**config.mk**
```make
export PLATFORM = asap7
export DESIGN_NAME = time_of_day_counter
export DESIGN_NICKNAME = d
export VERILOG_FILES = /design/src/rtl/alarm_clock_pkg.sv /design/src/rtl/rise_detect.sv /design/src/rtl/time_of_day_counter.sv
export SDC_FILE = /design/constraint.sdc
export NUM_CORES = 1
export LEC_CHECK = 0
export ABC_AREA = 1
export BUFFER_PORTS_ARGS = -buffer_cell BUFx2_ASAP7_75t_R
export CAP_MARGIN = 5
export CORE_ASPECT_RATIO = 1.4
export CORE_UTILIZATION = 44
export CORNER = WC
export CTS_BUF_LIST = BUFx8_ASAP7_75t_R
export DETAILED_ROUTE_END_ITERATION = 8
export PLACE_DENSITY = 0.63
export SLEW_MARGIN = 5
export SYNTH_ARGS = -nofsm -noshare
export SYNTH_HDL_FRONTEND = slang
export SYNTH_SLANG_ARGS = --single-unit
```
**constraint.sdc**
```tcl
# times in ps, capacitances in fF
create_clock -name clock -period 730 [get_ports clock]
set_input_delay 146 -clock clock [delete_from_list [all_inputs] [get_ports clock]]
set_output_delay 146 -clock clock [all_outputs]
set_load 0.5 [all_outputs]
```
**src/rtl/alarm_clock_pkg.sv**
```systemverilog
// Shared alarm-clock types: set/run mode encoding, BCD field limits and a BCD
// increment helper used by the time-of-day counter, display mux and alarm comparator.
package alarm_clock_pkg;

  typedef enum logic [1:0] {
    MODE_RUN         = 2'd0,
    MODE_SET_HOURS   = 2'd1,
    MODE_SET_MINUTES = 2'd2
  } mode_e;

  localparam logic [7:0] BCD_00 = 8'h00;
  localparam logic [7:0] BCD_01 = 8'h01;
  localparam logic [7:0] BCD_11 = 8'h11;
  localparam logic [7:0] BCD_12 = 8'h12;
  localparam logic [7:0] BCD_23 = 8'h23;
  localparam logic [7:0] BCD_59 = 8'h59;

  // Two-digit BCD increment: at limit jump to wrap_value, otherwise ones 9->0 carries into tens.
  function automatic logic [7:0] bcd_inc(input logic [7:0] value,
                                         input logic [7:0] limit,
                                         input logic [7:0] wrap_value);
    logic [7:0] result;
    if (value == limit) begin
      result = wrap_value;
    end else if (value[3:0] == 4'd9) begin
      result = {value[7:4] + 4'd1, 4'd0};
    end else begin
      result = {value[7:4], value[3:0] + 4'd1};
    end
    return result;
  endfunction

endpackage

```
**src/rtl/rise_detect.sv**
```systemverilog
// Single-cycle rising-edge pulse on a level synchronous to clock. History resets to 1
// so a level already high when reset releases is not mistaken for an edge.
module rise_detect (
  input  logic clock,
  input  logic reset,
  input  logic level,
  output logic pulse
);

  logic prev_reg;

  always_ff @(posedge clock or negedge reset) begin
    if (!reset) begin
      prev_reg <= 1'b1;
    end else begin
      prev_reg <= level;
    end
  end

  assign pulse = level & ~prev_reg;

endmodule

```
**src/rtl/time_of_day_counter.sv**
```systemverilog
// BCD HH:MM:SS time-of-day counter with a two-button set mode and field blinking.
// 24 h or 12 h (with pm flag) selected by TWELVE_HOUR.
module time_of_day_counter
  import alarm_clock_pkg::*;
#(
  parameter int TWELVE_HOUR = 0
) (
  input  logic       clock,
  input  logic       reset,
  input  logic       clock_1_second,
  input  logic       clock_quarter_second,
  input  logic       mode_btn,
  input  logic       inc_btn,
  output logic [7:0] hour_bcd,
  output logic [7:0] minute_bcd,
  output logic [7:0] second_bcd,
  output logic       pm,
  output logic [1:0] mode,
  output logic       blank_hours,
  output logic       blank_minutes,
  output logic       second_tick
);

  localparam logic [7:0] HOUR_RESET = (TWELVE_HOUR != 0) ? BCD_12 : BCD_00;
  localparam logic [7:0] HOUR_MAX   = (TWELVE_HOUR != 0) ? BCD_12 : BCD_23;
  localparam logic [7:0] HOUR_WRAP  = (TWELVE_HOUR != 0) ? BCD_01 : BCD_00;

  logic [2:0] levels;
  logic [2:0] rises;
  logic       tick_rise;
  logic       mode_rise;
  logic       inc_rise;

  assign levels = {inc_btn, mode_btn, clock_1_second};

  genvar gi;
  generate
    for (gi = 0; gi < 3; gi++) begin : g_rise
      rise_detect u_rise (
        .clock (clock),
        .reset (reset),
        .level (levels[gi]),
        .pulse (rises[gi])
      );
    end
  endgenerate

  assign tick_rise = rises[0];
  assign mode_rise = rises[1];
  assign inc_rise  = rises[2];

  mode_e mode_reg;
  mode_e mode_next;
  logic  run_active;
  logic  set_hours_active;
  logic  set_minutes_active;
  logic  clear_seconds;

  always_ff @(posedge clock or negedge reset) begin
    if (!reset) begin
      mode_reg <= MODE_RUN;
    end else begin
      mode_reg <= mode_next;
    end
  end

  always_comb begin
    mode_next = mode_reg;
    case (mode_reg)
      MODE_RUN:         if (mode_rise) mode_next = MODE_SET_HOURS;
      MODE_SET_HOURS:   if (mode_rise) mode_next = MODE_SET_MINUTES;
      MODE_SET_MINUTES: if (mode_rise) mode_next = MODE_RUN;
      default:          mode_next = MODE_RUN;
    endcase
  end

  always_comb begin
    run_active         = 1'b0;
    set_hours_active   = 1'b0;
    set_minutes_active = 1'b0;
    clear_seconds      = 1'b0;
    case (mode_reg)
      MODE_RUN:         run_active = 1'b1;
      MODE_SET_HOURS:   set_hours_active = 1'b1;
      MODE_SET_MINUTES: begin
        set_minutes_active = 1'b1;
        clear_seconds      = mode_rise;
      end
      default: ;
    endcase
  end

  logic [7:0] hour_reg, hour_next;
  logic [7:0] minute_reg, minute_next;
  logic [7:0] second_reg, second_next;
  logic       pm_reg, pm_next;
  logic       second_tick_reg, second_tick_next;
  logic       blank_hours_reg, blank_minutes_reg;
  logic [7:0] hour_inc;
  logic       pm_inc;

  // pm flips only on the 11 -> 12 step; in 24 h builds it never leaves 0.
  assign hour_inc = bcd_inc(hour_reg, HOUR_MAX, HOUR_WRAP);
  assign pm_inc   = ((TWELVE_HOUR != 0) && (hour_reg == BCD_11)) ? ~pm_reg : pm_reg;

  always_comb begin
    hour_next        = hour_reg;
    minute_next      = minute_reg;
    second_next      = second_reg;
    pm_next          = pm_reg;
    second_tick_next = 1'b0;
    if (run_active && tick_rise) begin
      second_tick_next = 1'b1;
      second_next      = bcd_inc(second_reg, BCD_59, BCD_00);
      if (second_reg == BCD_59) begin
        minute_next = bcd_inc(minute_reg, BCD_59, BCD_00);
        if (minute_reg == BCD_59) begin
          hour_next = hour_inc;
          pm_next   = pm_inc;
        end
      end
    end else if (set_hours_active && inc_rise && !mode_rise) begin
      hour_next = hour_inc;
      pm_next   = pm_inc;
    end else if (set_minutes_active && inc_rise && !mode_rise) begin
      minute_next = bcd_inc(minute_reg, BCD_59, BCD_00);
    end
    if (clear_seconds) begin
      second_next = BCD_00;
    end
  end

  always_ff @(posedge clock or negedge reset) begin
    if (!reset) begin
      hour_reg          <= HOUR_RESET;
      minute_reg        <= BCD_00;
      second_reg        <= BCD_00;
      pm_reg            <= 1'b0;
      second_tick_reg   <= 1'b0;
      blank_hours_reg   <= 1'b0;
      blank_minutes_reg <= 1'b0;
    end else begin
      hour_reg          <= hour_next;
      minute_reg        <= minute_next;
      second_reg        <= second_next;
      pm_reg            <= pm_next;
      second_tick_reg   <= second_tick_next;
      blank_hours_reg   <= set_hours_active & clock_quarter_second;
      blank_minutes_reg <= set_minutes_active & clock_quarter_second;
    end
  end

  assign hour_bcd      = hour_reg;
  assign minute_bcd    = minute_reg;
  assign second_bcd    = second_reg;
  assign pm            = pm_reg;
  assign mode          = mode_reg;
  assign blank_hours   = blank_hours_reg;
  assign blank_minutes = blank_minutes_reg;
  assign second_tick   = second_tick_reg;

endmodule
```
**asap7_excerpts/config.mk**
```make
# Excerpt of asap7/config.mk
# The design's config.mk overrides what is set with ?=.
export DONT_USE_CELLS          = *x1p*_ASAP7* *xp*_ASAP7*
export DONT_USE_CELLS          += SDF* ICG*
export MIN_ROUTING_LAYER       ?= M2
export MIN_CLK_ROUTING_LAYER   ?= M4
export MAX_ROUTING_LAYER       ?= M7
```
**asap7_excerpts/tech.lef**
```lef
# Excerpt of asap7/lef/asap7_tech_1x_201209.lef
LAYER M1
  TYPE ROUTING ;
  DIRECTION VERTICAL ;
  PITCH 0.036 ;
  WIDTH 0.018 ;
END M1
LAYER M2
  TYPE ROUTING ;
  DIRECTION HORIZONTAL ;
  WIDTH 0.018 ;
  PITCH 0.045 0.036 ;
END M2
LAYER M3
  TYPE ROUTING ;
  DIRECTION VERTICAL ;
  PITCH 0.036 ;
  WIDTH 0.018 ;
END M3
LAYER M4
  TYPE ROUTING ;
  DIRECTION HORIZONTAL ;
  PITCH 0.048 ;
  WIDTH 0.024 ;
END M4
LAYER M5
  TYPE ROUTING ;
  DIRECTION VERTICAL ;
  PITCH 0.048 ;
  WIDTH 0.024 ;
END M5
LAYER M6
  TYPE ROUTING ;
  DIRECTION HORIZONTAL ;
  PITCH 0.064 ;
  WIDTH 0.032 ;
END M6
LAYER M7
  TYPE ROUTING ;
  DIRECTION VERTICAL ;
  PITCH 0.064 ;
  WIDTH 0.032 ;
  TYPE ROUTING ;
  DIRECTION VERTICAL ;
END M7
# Excerpt of asap7/lef/asap7sc7p5t_28_R_1x_220121a.lef
SITE asap7sc7p5t
  CLASS CORE ;
  SIZE 0.054 BY 0.270 ;
END asap7sc7p5t
```
**asap7_excerpts/setRC.tcl**
```tcl
# Excerpt of asap7/setRC.tcl
# kohm/um and fF/um, for estimates until the routed wires are extracted.
set_layer_rc -layer M2 -resistance 4.62311E-02 -capacitance 1.84542E-01
set_layer_rc -layer M3 -resistance 3.63251E-02 -capacitance 1.53955E-01
set_layer_rc -layer M4 -resistance 2.03083E-02 -capacitance 1.89434E-01
set_layer_rc -layer M5 -resistance 1.93005E-02 -capacitance 1.71593E-01
set_layer_rc -layer M6 -resistance 1.18619E-02 -capacitance 1.76146E-01
set_layer_rc -layer M7 -resistance 1.25311E-02 -capacitance 1.47030E-01
set_wire_rc -signal -resistance 3.23151E-02 -capacitance 1.73323E-01
set_wire_rc -clock -resistance 5.13971E-02 -capacitance 1.44549E-01
```
**asap7_excerpts/cells.lib**
```liberty
/* Excerpt of the cell library that the flow read, with its values unchanged. Cells: for some kinds
   of gate, the type with the most instances after synthesis of the first run. It also covers part
   of the worst setup path after synthesis of the first run. Delay tables are given for some arcs of
   that path. All files have the units and conditions of the first. Other cells, attributes and
   tables are omitted. */
/* asap7/lib/NLDM/asap7sc7p5t_INVBUF_RVT_SS_nldm_220122.lib.gz */
library (asap7sc7p5t_INVBUF_RVT_SS_nldm_211120) {
  delay_model : table_lookup;
  capacitive_load_unit (1,ff);
  leakage_power_unit : "1pW";
  time_unit : "1ps";
  voltage_unit : "1V";
  nom_temperature : 100;
  nom_voltage : 0.63;
  operating_conditions (PVT_0P63V_100C) {
    process : 1;
    temperature : 100;
    voltage : 0.63;
  }
  lu_table_template (delay_template_7x7_x1) {
    variable_1 : input_net_transition;
    variable_2 : total_output_net_capacitance;
  }
  cell (INVx1_ASAP7_75t_R) {
    area : 0.04374;
    leakage_power () {
      value : 707.158;
    }
    pin (Y) {
      direction : output;
      function : "!A";
      timing () {
        related_pin : "A";
        timing_sense : negative_unate;
        timing_type : combinational;
        cell_fall (delay_template_7x7_x1) {
          index_1 ("5, 10, 20, 40, 80, 160, 320");
          index_2 ("0.72, 1.44, 2.88, 5.76, 11.52, 23.04, 46.08");
          values ( \
            "8.10077, 11.6397, 18.61, 32.5206, 60.4052, 116.053, 227.272", \
            "10.0385, 13.475, 20.5114, 34.4091, 62.2385, 117.783, 229.035", \
            "13.3213, 17.2632, 24.2587, 38.2193, 66.037, 121.527, 232.688", \
            "17.9629, 23.5335, 31.9242, 45.8725, 73.6283, 129.002, 240.03", \
            "24.2246, 32.2549, 44.0278, 61.344, 89.3587, 144.255, 254.776", \
            "32.7812, 43.8698, 60.0924, 84.6722, 119.795, 176.055, 286.655", \
            "43.8774, 59.4999, 82.2933, 116.631, 166.354, 236.966, 349.355" \
          );
        }
      }
    }
    pin (A) {
      direction : input;
      capacitance : 0.578766;
    }
  }
}
/* asap7/lib/NLDM/asap7sc7p5t_OA_RVT_SS_nldm_211120.lib.gz */
library (asap7sc7p5t_OA_RVT_SS_nldm_211120) {
  cell (OAI21x1_ASAP7_75t_R) {
    area : 0.11664;
    leakage_power () {
      value : 1909.21;
    }
    pin (Y) {
      direction : output;
      function : "(!A1 * !A2) + (!B)";
    }
    pin (A1) {
      direction : input;
      capacitance : 1.02824;
    }
    pin (A2) {
      direction : input;
      capacitance : 0.874367;
    }
    pin (B) {
      direction : input;
      capacitance : 1.16756;
    }
  }
}
/* asap7/lib/NLDM/asap7sc7p5t_SEQ_RVT_SS_nldm_220123.lib */
library (asap7sc7p5t_SEQ_RVT_SS_nldm_220123) {
  cell (DFFASRHQNx1_ASAP7_75t_R) {
    area : 0.37908;
    leakage_power () {
      value : 4004.39;
    }
    pin (QN) {
      direction : output;
      function : "IQN";
    }
    pin (CLK) {
      direction : input;
      capacitance : 0.433982;
    }
    pin (D) {
      direction : input;
      capacitance : 0.527811;
    }
    pin (RESETN) {
      direction : input;
      capacitance : 0.704025;
    }
    pin (SETN) {
      direction : input;
      capacitance : 1.02641;
    }
    ff (IQN,IQNN) {
      clear : "!SETN";
      clocked_on : "CLK";
      next_state : "!D";
      preset : "!RESETN";
    }
  }
}
/* asap7/lib/NLDM/asap7sc7p5t_SIMPLE_RVT_SS_nldm_211120.lib.gz */
library (asap7sc7p5t_SIMPLE_RVT_SS_nldm_211120) {
  lu_table_template (delay_template_7x7_x1) {
    variable_1 : input_net_transition;
    variable_2 : total_output_net_capacitance;
  }
  cell (NAND2x1_ASAP7_75t_R) {
    area : 0.08748;
    leakage_power () {
      value : 1019.9;
    }
    pin (Y) {
      direction : output;
      function : "(!A) + (!B)";
      timing () {
        related_pin : "B";
        timing_sense : negative_unate;
        timing_type : combinational;
        cell_fall (delay_template_7x7_x1) {
          index_1 ("5, 10, 20, 40, 80, 160, 320");
          index_2 ("0.72, 1.44, 2.88, 5.76, 11.52, 23.04, 46.08");
          values ( \
            "9.04854, 12.295, 18.7377, 31.3295, 56.5121, 106.926, 207.685", \
            "10.6959, 13.9157, 20.2713, 32.9274, 58.1465, 108.504, 209.284", \
            "13.6523, 17.3212, 23.6727, 36.3268, 61.5266, 111.892, 212.49", \
            "17.6222, 22.6604, 30.5918, 43.5317, 68.4885, 118.522, 219.377", \
            "22.5577, 29.4689, 40.4363, 56.6554, 82.4762, 132.469, 232.882", \
            "28.3729, 38.0318, 53.0942, 75.6394, 108.877, 159.779, 261.03", \
            "34.65, 47.8183, 68.7592, 99.8869, 144.873, 213.552, 318.866" \
          );
        }
      }
    }
    pin (A) {
      direction : input;
      capacitance : 0.924899;
    }
    pin (B) {
      direction : input;
      capacitance : 0.924444;
    }
  }
}
```
# Word level (Yosys, flattened, before mapping)
# Cells that the tools add are included.
# W data, S select, Z words.
dict set report totals {
  in_bits 6
  reg_bits 32
}
dict set report classes {
  reduce_logical 15
  eq_ne 14
  muxes 25
  bitwise 8
  n_addsub 6
}
# operator n
set ops {}
lappend ops {{$mux W8} 16}
lappend ops {{$add A4 B1 Y4 const B} 6}
lappend ops {{$eq A8 B7 Y1 const B} 2}
lappend ops {{$eq A4 B4 Y1 const B} 3}
lappend ops {{$reduce_and A3 Y1} 3}
lappend ops {{$eq A8 B6 Y1 const B} 1}
lappend ops {{$ne A2 B2 Y1 const B} 4}
lappend ops {{$mux W2} 3}
lappend ops {{$pmux W2 S3} 1}
lappend ops {{$reduce_bool A2 Y1} 3}
lappend ops {{$and A1 B1 Y1} 5}
lappend ops {{$logic_and A1 B1 Y1} 5}
lappend ops {{$mux W1} 5}
lappend ops {{$ne A2 B1 Y1 const B} 2}
lappend ops {{$not A1 Y1} 3}
lappend ops {{$reduce_bool A3 Y1} 1}
lappend ops {{$eq A2 B1 Y1 const B} 1}
lappend ops {{$eq A2 B2 Y1 const B} 1}
lappend ops {{$logic_not A2 Y1} 1}
lappend ops {{$reduce_and A2 Y1} 1}
lappend ops {{$logic_not A1 Y1} 1}

# Depth between registers and ports, before layout
# Gate-level depths: netlist of the first run.
dict set report logic_depth {
  word_depth 7
  mapped_depth 8
}

# Cells and area by module
# A second synthesis of the first run with hierarchy kept.
dict set report unflattened {
  hier_cells 244
  area_unflattened_um2 31.639
}
# mod seq_area_each_um2 area_per_inst_um2 n_inst cells_each
set by_module_without_submodules {}
lappend by_module_without_submodules {time_of_day_counter 10.993 29.933 1 235}
lappend by_module_without_submodules {rise_detect 0.379 0.569 3 3}

# Worst setup path before layout of the first run
# OpenSTA, ideal clock, no wires.
dict set report synth_timing {
  path_type {in2reg}
  startpoint {in clock_1_second}
  endpoint {reg hour_reg[1], in the netlist hour_bcd[1]}
  arrival_ps 352.2
  setup_slack_ps 341.6
  setup_ps 36.2
  cell_stages 7
  n_path_buf 0
  t_required_ps 693.8
  cell_sequence {NAND2x2 INVx1 NAND2x2 NOR3x1 AOI21x1 NAND2x1 NAND2x2}
}
dict set report synth_between {
  elab_chain_len 4
  word_cells_on_any_way 7
}
# item line
set synth_lines {}
lappend synth_lines {{start, declared} time_of_day_counter.sv:10} ;# input logic clock_1_second,
lappend synth_lines {{$and A1 B1 Y1 (*)} rise_detect.sv:20} ;# assign pulse = level & ~prev_reg;
lappend synth_lines {{$logic_and A1 B1 Y1 (*)} time_of_day_counter.sv:112} ;# if (run_active && tick_rise) begin
lappend synth_lines {{$ne A2 B1 Y1 (no source line) / $reduce_bool A2 Y1 (equally long branches)} -}
lappend synth_lines {{$reduce_and A3 Y1 (no source line)} -}
lappend synth_lines {{end signal, assigned} time_of_day_counter.sv:143} ;# hour_reg <= hour_next;
lappend synth_lines {{end, declared} time_of_day_counter.sv:93} ;# logic [7:0] hour_reg, hour_next;
# Mark *: on every way between the ends. The rest lies on a longest branch, timed or not.
# A chain may end at the register's enable or synchronous reset.

# Final worst setup path of the first run
dict set report layout_timing {
  startpoint {reg second_reg[4], in the netlist second_bcd[4]}
  endpoint {reg minute_reg[3], in the netlist minute_bcd[3]}
}
dict set report layout_between {
  elab_chain_len 3
}
# item line
set layout_lines {}
lappend layout_lines {{start, declared} time_of_day_counter.sv:95} ;# logic [7:0] second_reg, second_next;
lappend layout_lines {{start signal, assigned} time_of_day_counter.sv:145} ;# second_reg <= second_next;
lappend layout_lines {{$eq A8 B7 Y1} time_of_day_counter.sv:115} ;# if (second_reg == BCD_59) begin
lappend layout_lines {{$ne A2 B1 Y1 (no source line)} -}
lappend layout_lines {{$reduce_and A3 Y1 (no source line)} -}
lappend layout_lines {{end signal, assigned} time_of_day_counter.sv:144} ;# minute_reg <= minute_next;
lappend layout_lines {{end, declared} time_of_day_counter.sv:94} ;# logic [7:0] minute_reg, minute_next;
# No other way between the ends.

# The excerpt's cells in the synthesized netlist of the first run
# cell n area_um2
set synth_cell_usage {}
lappend synth_cell_usage {NAND2x1 44 3.849}
lappend synth_cell_usage {DFFASRHQNx1 32 12.131}
lappend synth_cell_usage {INVx1 27 1.181}
lappend synth_cell_usage {OAI21x1 25 2.916}
lappend synth_cell_usage {{other types (25)} 123 14.026}
lappend synth_cell_usage {{all cells} 251 34.103}

# Worst setup path after synthesis of the first run, arc by arc
# OpenSTA, ideal clock, no wires.
dict set report synth_path_start {
  path_type {in2reg}
  input_arrival_ps 146.0
}
# cell pins edges input_transition_ps load_cap_fF cell_delay_ps t_out_ps
set synth_path_arcs {}
lappend synth_path_arcs {NAND2x2 {B -> Y} {fall -> rise} 0.0 2.51 14.5 160.5}
lappend synth_path_arcs {INVx1 {A -> Y} {rise -> fall} 36.3 1.91 25.0 185.5}
lappend synth_path_arcs {NAND2x2 {B -> Y} {fall -> rise} 27.3 7.83 41.5 227.0}
lappend synth_path_arcs {NOR3x1 {A -> Y} {rise -> fall} 66.2 0.88 29.5 256.5}
lappend synth_path_arcs {AOI21x1 {A2 -> Y} {fall -> rise} 30.3 4.18 43.5 300.0}
lappend synth_path_arcs {NAND2x1 {B -> Y} {rise -> fall} 73.1 1.73 30.4 330.4}
lappend synth_path_arcs {NAND2x2 {A -> Y} {fall -> rise} 35.0 0.53 21.8 352.2}
dict set report synth_path_end {
  arrival_ps 352.2
  t_required_ps 693.8
  setup_slack_ps 341.6
}

==> results of run 1 <==
==> kinds of logic (layout without fill, tap and decap cells) <==
logic type	Yosys count	count (layout)	synth area share, %
AOI/OAI and AO/OA	45	45	14.5
xor gates and xnor gates	7	7	3.38
buffers and inverters	43	82	7.65
DFF	32	32	35.6
other	2	33	0.257
and+or+nand+nor	122	122	38.6
==> final cells by class <==
class / count / share of cell area, %
clock inverter: 3 / 0.430
inverter: 39 / 4.88
multi-input combinational: 174 / 47.4
tap: 76 / 5.45
sequential: 32 / 29.8
tie: 33 / 3.55
timing repair buffer: 35 / 6.28
clock buffer: 5 / 2.15
==> worst max-delay path by stage <==
| stage | depth (start not counted) | slack [ps] | endpoint |
|---|---|---|---|
| final | 7 | 268 | minute_bcd[3] |
| after global routing | 7 | 244 | minute_bcd[3] |
| after CTS | 7 | 262 | minute_bcd[3] |
| after detailed placement | 7 | 226 | minute_bcd[3] |
| after global placement | 7 | 233 | minute_bcd[3] |
| after floorplan | 7 | 342 | hour_bcd[1] |
==> per-layer routing <==
layer | share of wire [%] | GRT usage [%]
M7 | 0 | 0
M6 | 0 | 0
M5 | 4.8 | 2.90
M4 | 5.9 | 2.47
M3 | 54 | 14.2
M2 | 35 | 12.0
==> through the flow <==
step           instance area, sq um  setup slack, ps  cells  power [mW]  utilization, %
6_report                       40.6              268    397       0.176            53.6
3_3_place_gp                   39.6              233    389       0.142            52.2
4_1_cts                        40.6              262    397       0.178            53.6
2_1_floorplan                  35.5              342    282       0.127               -
5_1_grt                        40.6              244    397       0.184            53.6
3_5_place_dp                   39.6              226    389       0.143            52.2
==> where the power goes <==
part / internal, mW / leakage [nW] / switching (mW)
clock: 0.0191 / 18.6 / 0.0152
sequential: 0.0463 / 69.8 / 0.0166
combinational: 0.0374 / 321 / 0.0408
total: 0.103 / 410 / 0.0726
==> cell usage after synthesis, drive strengths merged <==
cell type,number
NAND2,57
INV,39
DFFASRHQN,32
NOR2,31
OAI21,25
AND3,10
AND2,9
NAND3,9
AO21,7
OA21,7
AOI21,6
XOR2,6
BUF,4
OR3,4
NOR3,2
TIEHI,1
TIELO,1
XNOR2,1
==> metrics.cfg, run 1 <==
[run_status]
outcome=complete, no violations

[synth]
synth_top_area_share_pct=35.6
synthCells=251
ys_warn_count=1
ys_ff_latch=32
yosysSeqAreaShare_pct=35.6
yosys-top-cells-area=DFFASRHQNx1 (36%), NAND2x1 (11%), OAI21x1 (8.6%)
syn_avg_cell_area_sq_um=0.136
synth_area_sq_um=34.1
synth_top_area_cell=DFFASRHQNx1
netlist-cell-type-count=29

[timing]
setup_violations=0
hold_violations=0
min_period_ps=462
tightest_slew_ps=259
slew_violations=0
hold-worst-slack_ps=83.2
rsz0062_at_grt=false
fmax_mhz=2170
relSlewSlack_pct=18.9
fin_skew_ps=3.44
timing.final.crit_share_pct=63.2
finalSetupTns_ps=0

[pwr]
leakagePower_nw=410
cellPowerDensity_nw_per_um2=4320
peakVddDrop_mv=1.14

[hold_path]
holdPathEnd=g_rise[2].u_rise.prev_reg
hp-class=in -> reg
min_from=inc_btn
worstHoldPathCells=1

[drt]
dr.first_iter.drc_count=13
num_vias=2156
via_per_inst=5.43
remaining_drc_errors=0
wl_m3_microns=306
wl_microns=562
ant_nets=0
wl_m4_microns=33
m2Wirelength_microns=195
post_drt_wl_per_cell_microns=1.42
dr.pass1.iters=4

[setup_path]
crit_path_start_kind=flop
critical_path_class=reg -> reg
worst_path_most_repeated_cell=OAI21x1
crit_chain=NOR2x2, INVx2, NOR2x2, NAND2x2, OAI21x1, OAI21x1, OAI21x1
critPathSlowestCell=DFFASRHQNx1
critical_path.max_stage_delay_ps=126
r2r_cells=7
crit_fanout=10
worstSetupEndpointType=flop
regToRegSetupSlack_ps=268
crit_required_ps=763
path_buf_inv=1
critical_path.startpoint=second_bcd[4]
crit_arrival_ps=494
r2r-end=minute_bcd[3]
r2r_start=second_bcd[4]
cp_top_family=compound AO/OA/AOI/OAI gates

[floorplan]
initial_core_util_pct=44.9
rows=38
fp.dieH_microns=12.4
io_pins=36
die_area_sq_um=117
die_x_microns=9.44
core_area_sq_um=75.9

[clocking]
path_clk_slew_ps=21
h-tree-depth=2
cts_setup_buffers=0
clk_latency_ps=68
cts_resized=0
cts_tree=built
cts-root-buf=BUFx8
cts_hold_buf=0
cts_made_buffers=5
clock-sinks=32
clk_path_buf_depth=2

[global_route]
grt_overflow=0
grt_max_degree=22
grt_pass1_wl_microns=961
track_usage_pct=6.49
grt_pass1_vias=2148

[cells_and_area]
syn_to_final_growth_pct=19.2
fill_cells=471
regArea_sq_um=12.1
multi_input_area_sq_um=19.3
final_common_cell=NAND2x1
final_cell_mix=NAND2x1 (44), BUFx2 (35), DFFASRHQNx1 (32), TIEHIx1 (32), INVx1 (28)
antennaDiodeCount=0
layout-drive-gt1-share_pct=31.2
finalNetCount=326

[flow_run]
max_cap_violations=0

[placement]
gp_congestion=0.526
dp_hpwl_microns=446
io_buffers=34

Note: power is estimated with default switching activity, not from simulation.
==> run 2, diff against run 1 <==
- clock period: 730 -> 455 ps (I/O delays scaled with it)
==> run 2 against run 1 <==
  * Total power increased by 61%
  * Sequential power increased by 54%
  * Flip-flop and latch count unchanged
  * Critical path depth decreased by 1
==> metrics.cfg, run 2 (synthesis gave the netlist of run 1 again) <==
[run_status]
outcome=complete, no violations

[placement]
post-place-cells=394  ; +1.3%
dp_hpwl_microns=448  ; +0.49%
io_buffers=34  ; unchanged
gp_congestion=0.517  ; -1.7%
pre_cts_slack_ps=55.0  ; -171 ps

[clocking]
cts-root-buf=BUFx8
clock-sinks=32  ; unchanged
cts_tree=built
path_clk_slew_ps=21  ; about the same
cts_setup_buffers=0  ; unchanged
clk_latency_ps=68  ; about the same
clk_path_buf_depth=2  ; unchanged
cts_resized=0  ; unchanged
cts_made_buffers=5  ; unchanged
cts_hold_buf=0  ; unchanged
h-tree-depth=2  ; unchanged

[cells_and_area]
final_cell_mix=NAND2x1 (44), BUFx2 (39), DFFASRHQNx1 (32), TIEHIx1 (32), INVx1 (28)
syn_to_final_growth_pct=20.3
finalNetCount=331  ; +1.5%
antennaDiodeCount=0  ; unchanged
finalNonFillerCells=402  ; +1.3%
layout-drive-gt1-share_pct=32.2  ; +1.1 points
final_common_cell=NAND2x1
fill_cells=469  ; -0.42%

[setup_path]
crit_arrival_ps=434  ; -60 ps
crit_path_start_kind=flop
worst_path_most_repeated_cell=NAND2x2
crit_fanout=8  ; -2
path_buf_inv=0  ; -1
crit_chain=AND2x4, NAND2x2, NOR3x1, AOI21x1, NAND2x1, NAND2x2
critPathSlowestCell=DFFASRHQNx1
cp_top_family=simple AND/OR/NAND/NOR gates
critical_path_class=reg -> reg
worstSetupEndpointType=flop
crit_required_ps=492  ; -271 ps
critical_path.max_stage_delay_ps=133  ; +7 ps

[pwr]
peakVddDrop_mv=1.69  ; +47%
fin_total_pwr_mw=0.283  ; +61%
leakagePower_nw=418  ; +2.0%
cellPowerDensity_nw_per_um2=6910  ; +60%

[timing]
setup_violations=0  ; unchanged
timing.final.crit_share_pct=87.2  ; +24 points
setup_ws_ps=58.1  ; -210 ps
slew_violations=0  ; unchanged
fmax_mhz=2520  ; +16%
hold_violations=0  ; unchanged
finalSetupTns_ps=0  ; unchanged
min_period_ps=397  ; -64.6 ps
relSlewSlack_pct=45.6  ; +27 points
rsz0062_at_grt=false
tightest_slew_ps=174  ; -85.4 ps
fin_skew_ps=3.94  ; +0.501 ps

[drt]
post_drt_wl_per_cell_microns=1.37  ; -3.0%
dr.first_iter.drc_count=17  ; +4
ant_nets=0  ; unchanged
via_per_inst=5.43  ; about the same
wl_microns=552  ; -1.8%
dr.pass1.iters=2  ; -2
remaining_drc_errors=0  ; unchanged
num_vias=2181  ; +1.2%

[floorplan]
die_x_microns=9.44  ; unchanged
core_area_sq_um=75.9  ; unchanged
fp.dieH_microns=12.4  ; unchanged
die_area_sq_um=117  ; unchanged
initial_core_util_pct=44.9  ; unchanged
rows=38  ; unchanged
io_pins=36  ; unchanged

[global_route]
track_usage_pct=6.35  ; -0.15 points
grt_overflow=0  ; unchanged
grt_pass1_wl_microns=938  ; -2.4%
grt_max_degree=25  ; +14%
grt_pass1_vias=2145  ; -0.14%

[hold_path]
hp-class=in -> reg

[flow_run]
max_cap_violations=0  ; unchanged

[run 2: cell count changes in the layout (fill, tap and decap cells not counted)]
cell / previous run / this run
BUFx2: 35 / 39
BUFx3: 0 / 1
[run 2: cell type report]
| cell class | instances | area, sq um | area share, % |
|---|---|---|---|
| Clock buffer | 5 | 0.875 | 2.13 |
| Tie cell | 33 | 1.44 | 3.52 |
| Timing Repair Buffer | 40 | 2.93 | 7.14 |
| Multi-Input combinational cell | 174 | 19.3 | 47.0 |
| Sequential cell | 32 | 12.1 | 29.6 |
| Inverter | 39 | 1.98 | 4.83 |
| Tap cell | 76 | 2.22 | 5.40 |
| Clock inverter | 3 | 0.175 | 0.426 |
[run 2: power by group]
part / total (mW) / internal (mW) / switching (mW) / leakage, nW
Combinational: 0.132 / 0.0621 / 0.0692 / 329
Clock: 0.0546 / 0.0306 / 0.0240 / 18.6
Sequential: 0.0971 / 0.0742 / 0.0229 / 69.8
[run 2: metrics by stage]
step | instance area, sq um | hold slack [ps] | utilization, %
3_5_place_dp | 40.0 | 95.5 | 52.7
5_1_grt | 41.0 | 24.7 | 54.1
3_3_place_gp | 40.0 | 94.8 | 52.7
4_1_cts | 41.0 | 26.1 | 54.1
6_report | 41.0 | 27.0 | 54.1
2_1_floorplan | 35.5 | 48.2 | -
[run 2: worst paths after layout]
path	depth (start not counted)	end	startpoint	slack, ps
setup / recovery	6	hour_bcd[2]	mode[1]	58
hold / removal	1	g_rise[2].u_rise.prev_reg	inc_btn	27
setup reg to reg	6	hour_bcd[2]	mode[1]	58
hold reg to reg	1	minute_bcd[3]	minute_bcd[3]	95
max in group asynchronous	2	blank_minutes	reset	278
min in group asynchronous	1	second_bcd[7]	reset	55
[run 2: worst register-to-register path: stages, from the launching register on]
cell         delay, ps
DFFASRHQNx1        133
AND2x4              55
NAND2x2             43
NOR3x1              33
AOI21x1             47
NAND2x1             33
NAND2x2             23
[run 2: routing by layer]
layer  global-route usage [%]  wire [microns]
M2                       11.7             190
M3                       14.1             304
M4                       2.22              32
M5                       2.87              25
M6                          0               0
M7                          0               0
==> run 3, diff against run 2 <==
- CORE_MARGIN: not set -> 1.5
- clock period: 455 -> 445 ps (I/O delays scaled with it)
==> run 3 against run 2 <==
  * Critical path depth stayed put
  * Cell area grew 0.28%
  * Non-clock buffer count is 1 higher
  * Clock skew down 0.72 ps
  * Count of clock-buffer cells in the layout stayed put
  * Sequential power is 2.3% higher
  * Critical path type unchanged
  * Critical endpoint is now hour_bcd[3]
==> metrics.cfg, run 3 (synthesis gave the netlist of run 1 again) <==
[cells_and_area]
finalCoreUtilization_pct=54.2  ; +0.15 points
layout-drive-gt1-share_pct=32.7  ; +0.51 points
fin_area_sq_um=41.1  ; +0.28%
antennaDiodeCount=0  ; unchanged
syn_to_final_growth_pct=20.6
finalNetCount=332  ; +0.30%
final_common_cell=NAND2x1
final_cell_mix=NAND2x1 (44), BUFx2 (40), DFFASRHQNx1 (32), TIEHIx1 (32), INVx1 (27)

[clocking]
clk_path_buf_depth=2  ; unchanged
path_clk_slew_ps=22  ; about the same
cts_tree=built
clk_latency_ps=67  ; about the same
cts_resized=0  ; unchanged
clock-sinks=32  ; unchanged
h-tree-depth=2  ; unchanged
cts_setup_buffers=0  ; unchanged
cts_made_buffers=5  ; unchanged
cts_hold_buf=0  ; unchanged
cts-root-buf=BUFx8

[floorplan]
io_pins=36  ; unchanged
rows=38  ; unchanged
initial_core_util_pct=44.9  ; unchanged
die_area_sq_um=140  ; +20%
fp.dieH_microns=13.4  ; +8.1%
core_area_sq_um=75.9  ; unchanged
die_x_microns=10.4  ; +11%

[timing]
tightest_slew_ps=164  ; -9.86 ps
slew_violations=0  ; unchanged
min_period_ps=392  ; -4.82 ps
setup_violations=0  ; unchanged
relSlewSlack_pct=48.7  ; +3.1 points
timing.final.crit_share_pct=88.1  ; +0.88 points
fmax_mhz=2550  ; +1.2%
hold_violations=0  ; unchanged
fin_skew_ps=3.21  ; -0.725 ps
setup_ws_ps=52.9  ; -5.18 ps
finalSetupTns_ps=0  ; unchanged
rsz0062_at_grt=false

[setup_path]
crit_path_start_kind=flop
crit_arrival_ps=430  ; -4 ps
r2r-end=hour_bcd[3]
critical_path_class=reg -> reg
crit_fanout=8  ; unchanged
critical_path.startpoint=minute_bcd[1]
worstSetupEndpoint=hour_bcd[3]
r2r_start=minute_bcd[1]
worstSetupEndpointType=flop
r2r_cells=6  ; unchanged
regToRegSetupSlack_ps=53  ; -5 ps
crit_required_ps=483  ; -9 ps

[hold_path]
hp-class=in -> reg
min_from=inc_btn
worstHoldPathCells=1  ; unchanged

[pwr]
peakVddDrop_mv=1.93  ; +14%
cellPowerDensity_nw_per_um2=7100  ; +2.8%
leakagePower_nw=420  ; +0.63%

[global_route]
track_usage_pct=5.47  ; -0.88 points
grt_pass1_vias=2246  ; +4.7%
grt_pass1_wl_mm=1.00  ; +6.6%
grt_max_degree=24  ; -4.0%
grt_overflow=0  ; unchanged

[drt]
dr.first_iter.drc_count=28  ; +11
remaining_drc_errors=0  ; unchanged
num_vias=2149  ; -1.5%
m2Wirelength_microns=190  ; unchanged
dr.pass1.iters=3  ; +1
via_per_inst=5.33  ; -1.7%
post_drt_wl_per_cell_microns=1.43  ; +4.1%
wl_m4_microns=35  ; +9.4%
wl_m3_microns=331  ; +8.9%
ant_nets=0  ; unchanged
wl_microns=576  ; +4.3%

[placement]
pre_cts_slack_ps=51.9  ; -3.18 ps
gp_congestion=0.525  ; +1.5%
io_buffers=34  ; unchanged
dp_hpwl_microns=475  ; +6.0%
dpl_cell_area_sq_um=40.1  ; +0.18%

[flow_run]
max_cap_violations=0  ; unchanged

[run_status]
outcome=complete, no violations

[run 3: cell count changes in the layout (fill, tap and decap cells not counted)]
| cell | delta |
|---|---|
| BUFx2 | +1 |
| INVx1 | -1 |
| INVx4 | +1 |
[run 3: final cells by class]
| cell class | instances | area (sq um) |
|---|---|---|
| Multi-Input combinational cell | 174 | 19.3 |
| Clock buffer | 5 | 0.875 |
| Fill cell | 467 | 34.8 |
| Timing Repair Buffer | 41 | 3.00 |
| Tap cell | 76 | 2.22 |
| Tie cell | 33 | 1.44 |
| Inverter | 39 | 1.98 |
| Sequential cell | 32 | 12.1 |
| Clock inverter | 3 | 0.219 |
[run 3: through the flow]
| stage | power, mW | hold slack, ps | cells |
|---|---|---|---|
| global route | 0.306 | 22.1 | 403 |
| finish | 0.292 | 24.9 | 403 |
| floorplan | 0.208 | 46.2 | 282 |
| global placement | 0.237 | 96.0 | 395 |
| CTS | 0.296 | 23.7 | 403 |
| detailed placement | 0.237 | 97.0 | 395 |
[run 3: worst min-delay path by stage]
stage | endpoint
after global routing | g_rise[2].u_rise.prev_reg
after global placement | minute_bcd[3]
after CTS | g_rise[2].u_rise.prev_reg
final | g_rise[2].u_rise.prev_reg
after floorplan | g_rise[0].u_rise.prev_reg
after detailed placement | minute_bcd[3]
[run 3: critical path, cell delays in order, from the launching register on]
cell and delay, ps:
DFFASRHQNx1 131, AND2x4 53, NAND2x2 40, NOR2x2 33
AOI21x1 47, NAND2x1 34, NAND2x2 24
[run 3: where the power goes]
part / internal, mW / total [mW] / switching (mW)
logic: 0.0634 / 0.135 / 0.0714
clock network: 0.0319 / 0.0578 / 0.0259
registers: 0.0758 / 0.0993 / 0.0234
[run 3: per-layer routing]
layer	part of all wire [%]	vias up	track usage [%]
M6	0	0	0
M7	0	-	0
M4	6.1	28	2.08
M1	-	888	-
M5	3.3	0	1.90
M3	57	74	13.0
M2	33	1159	9.35
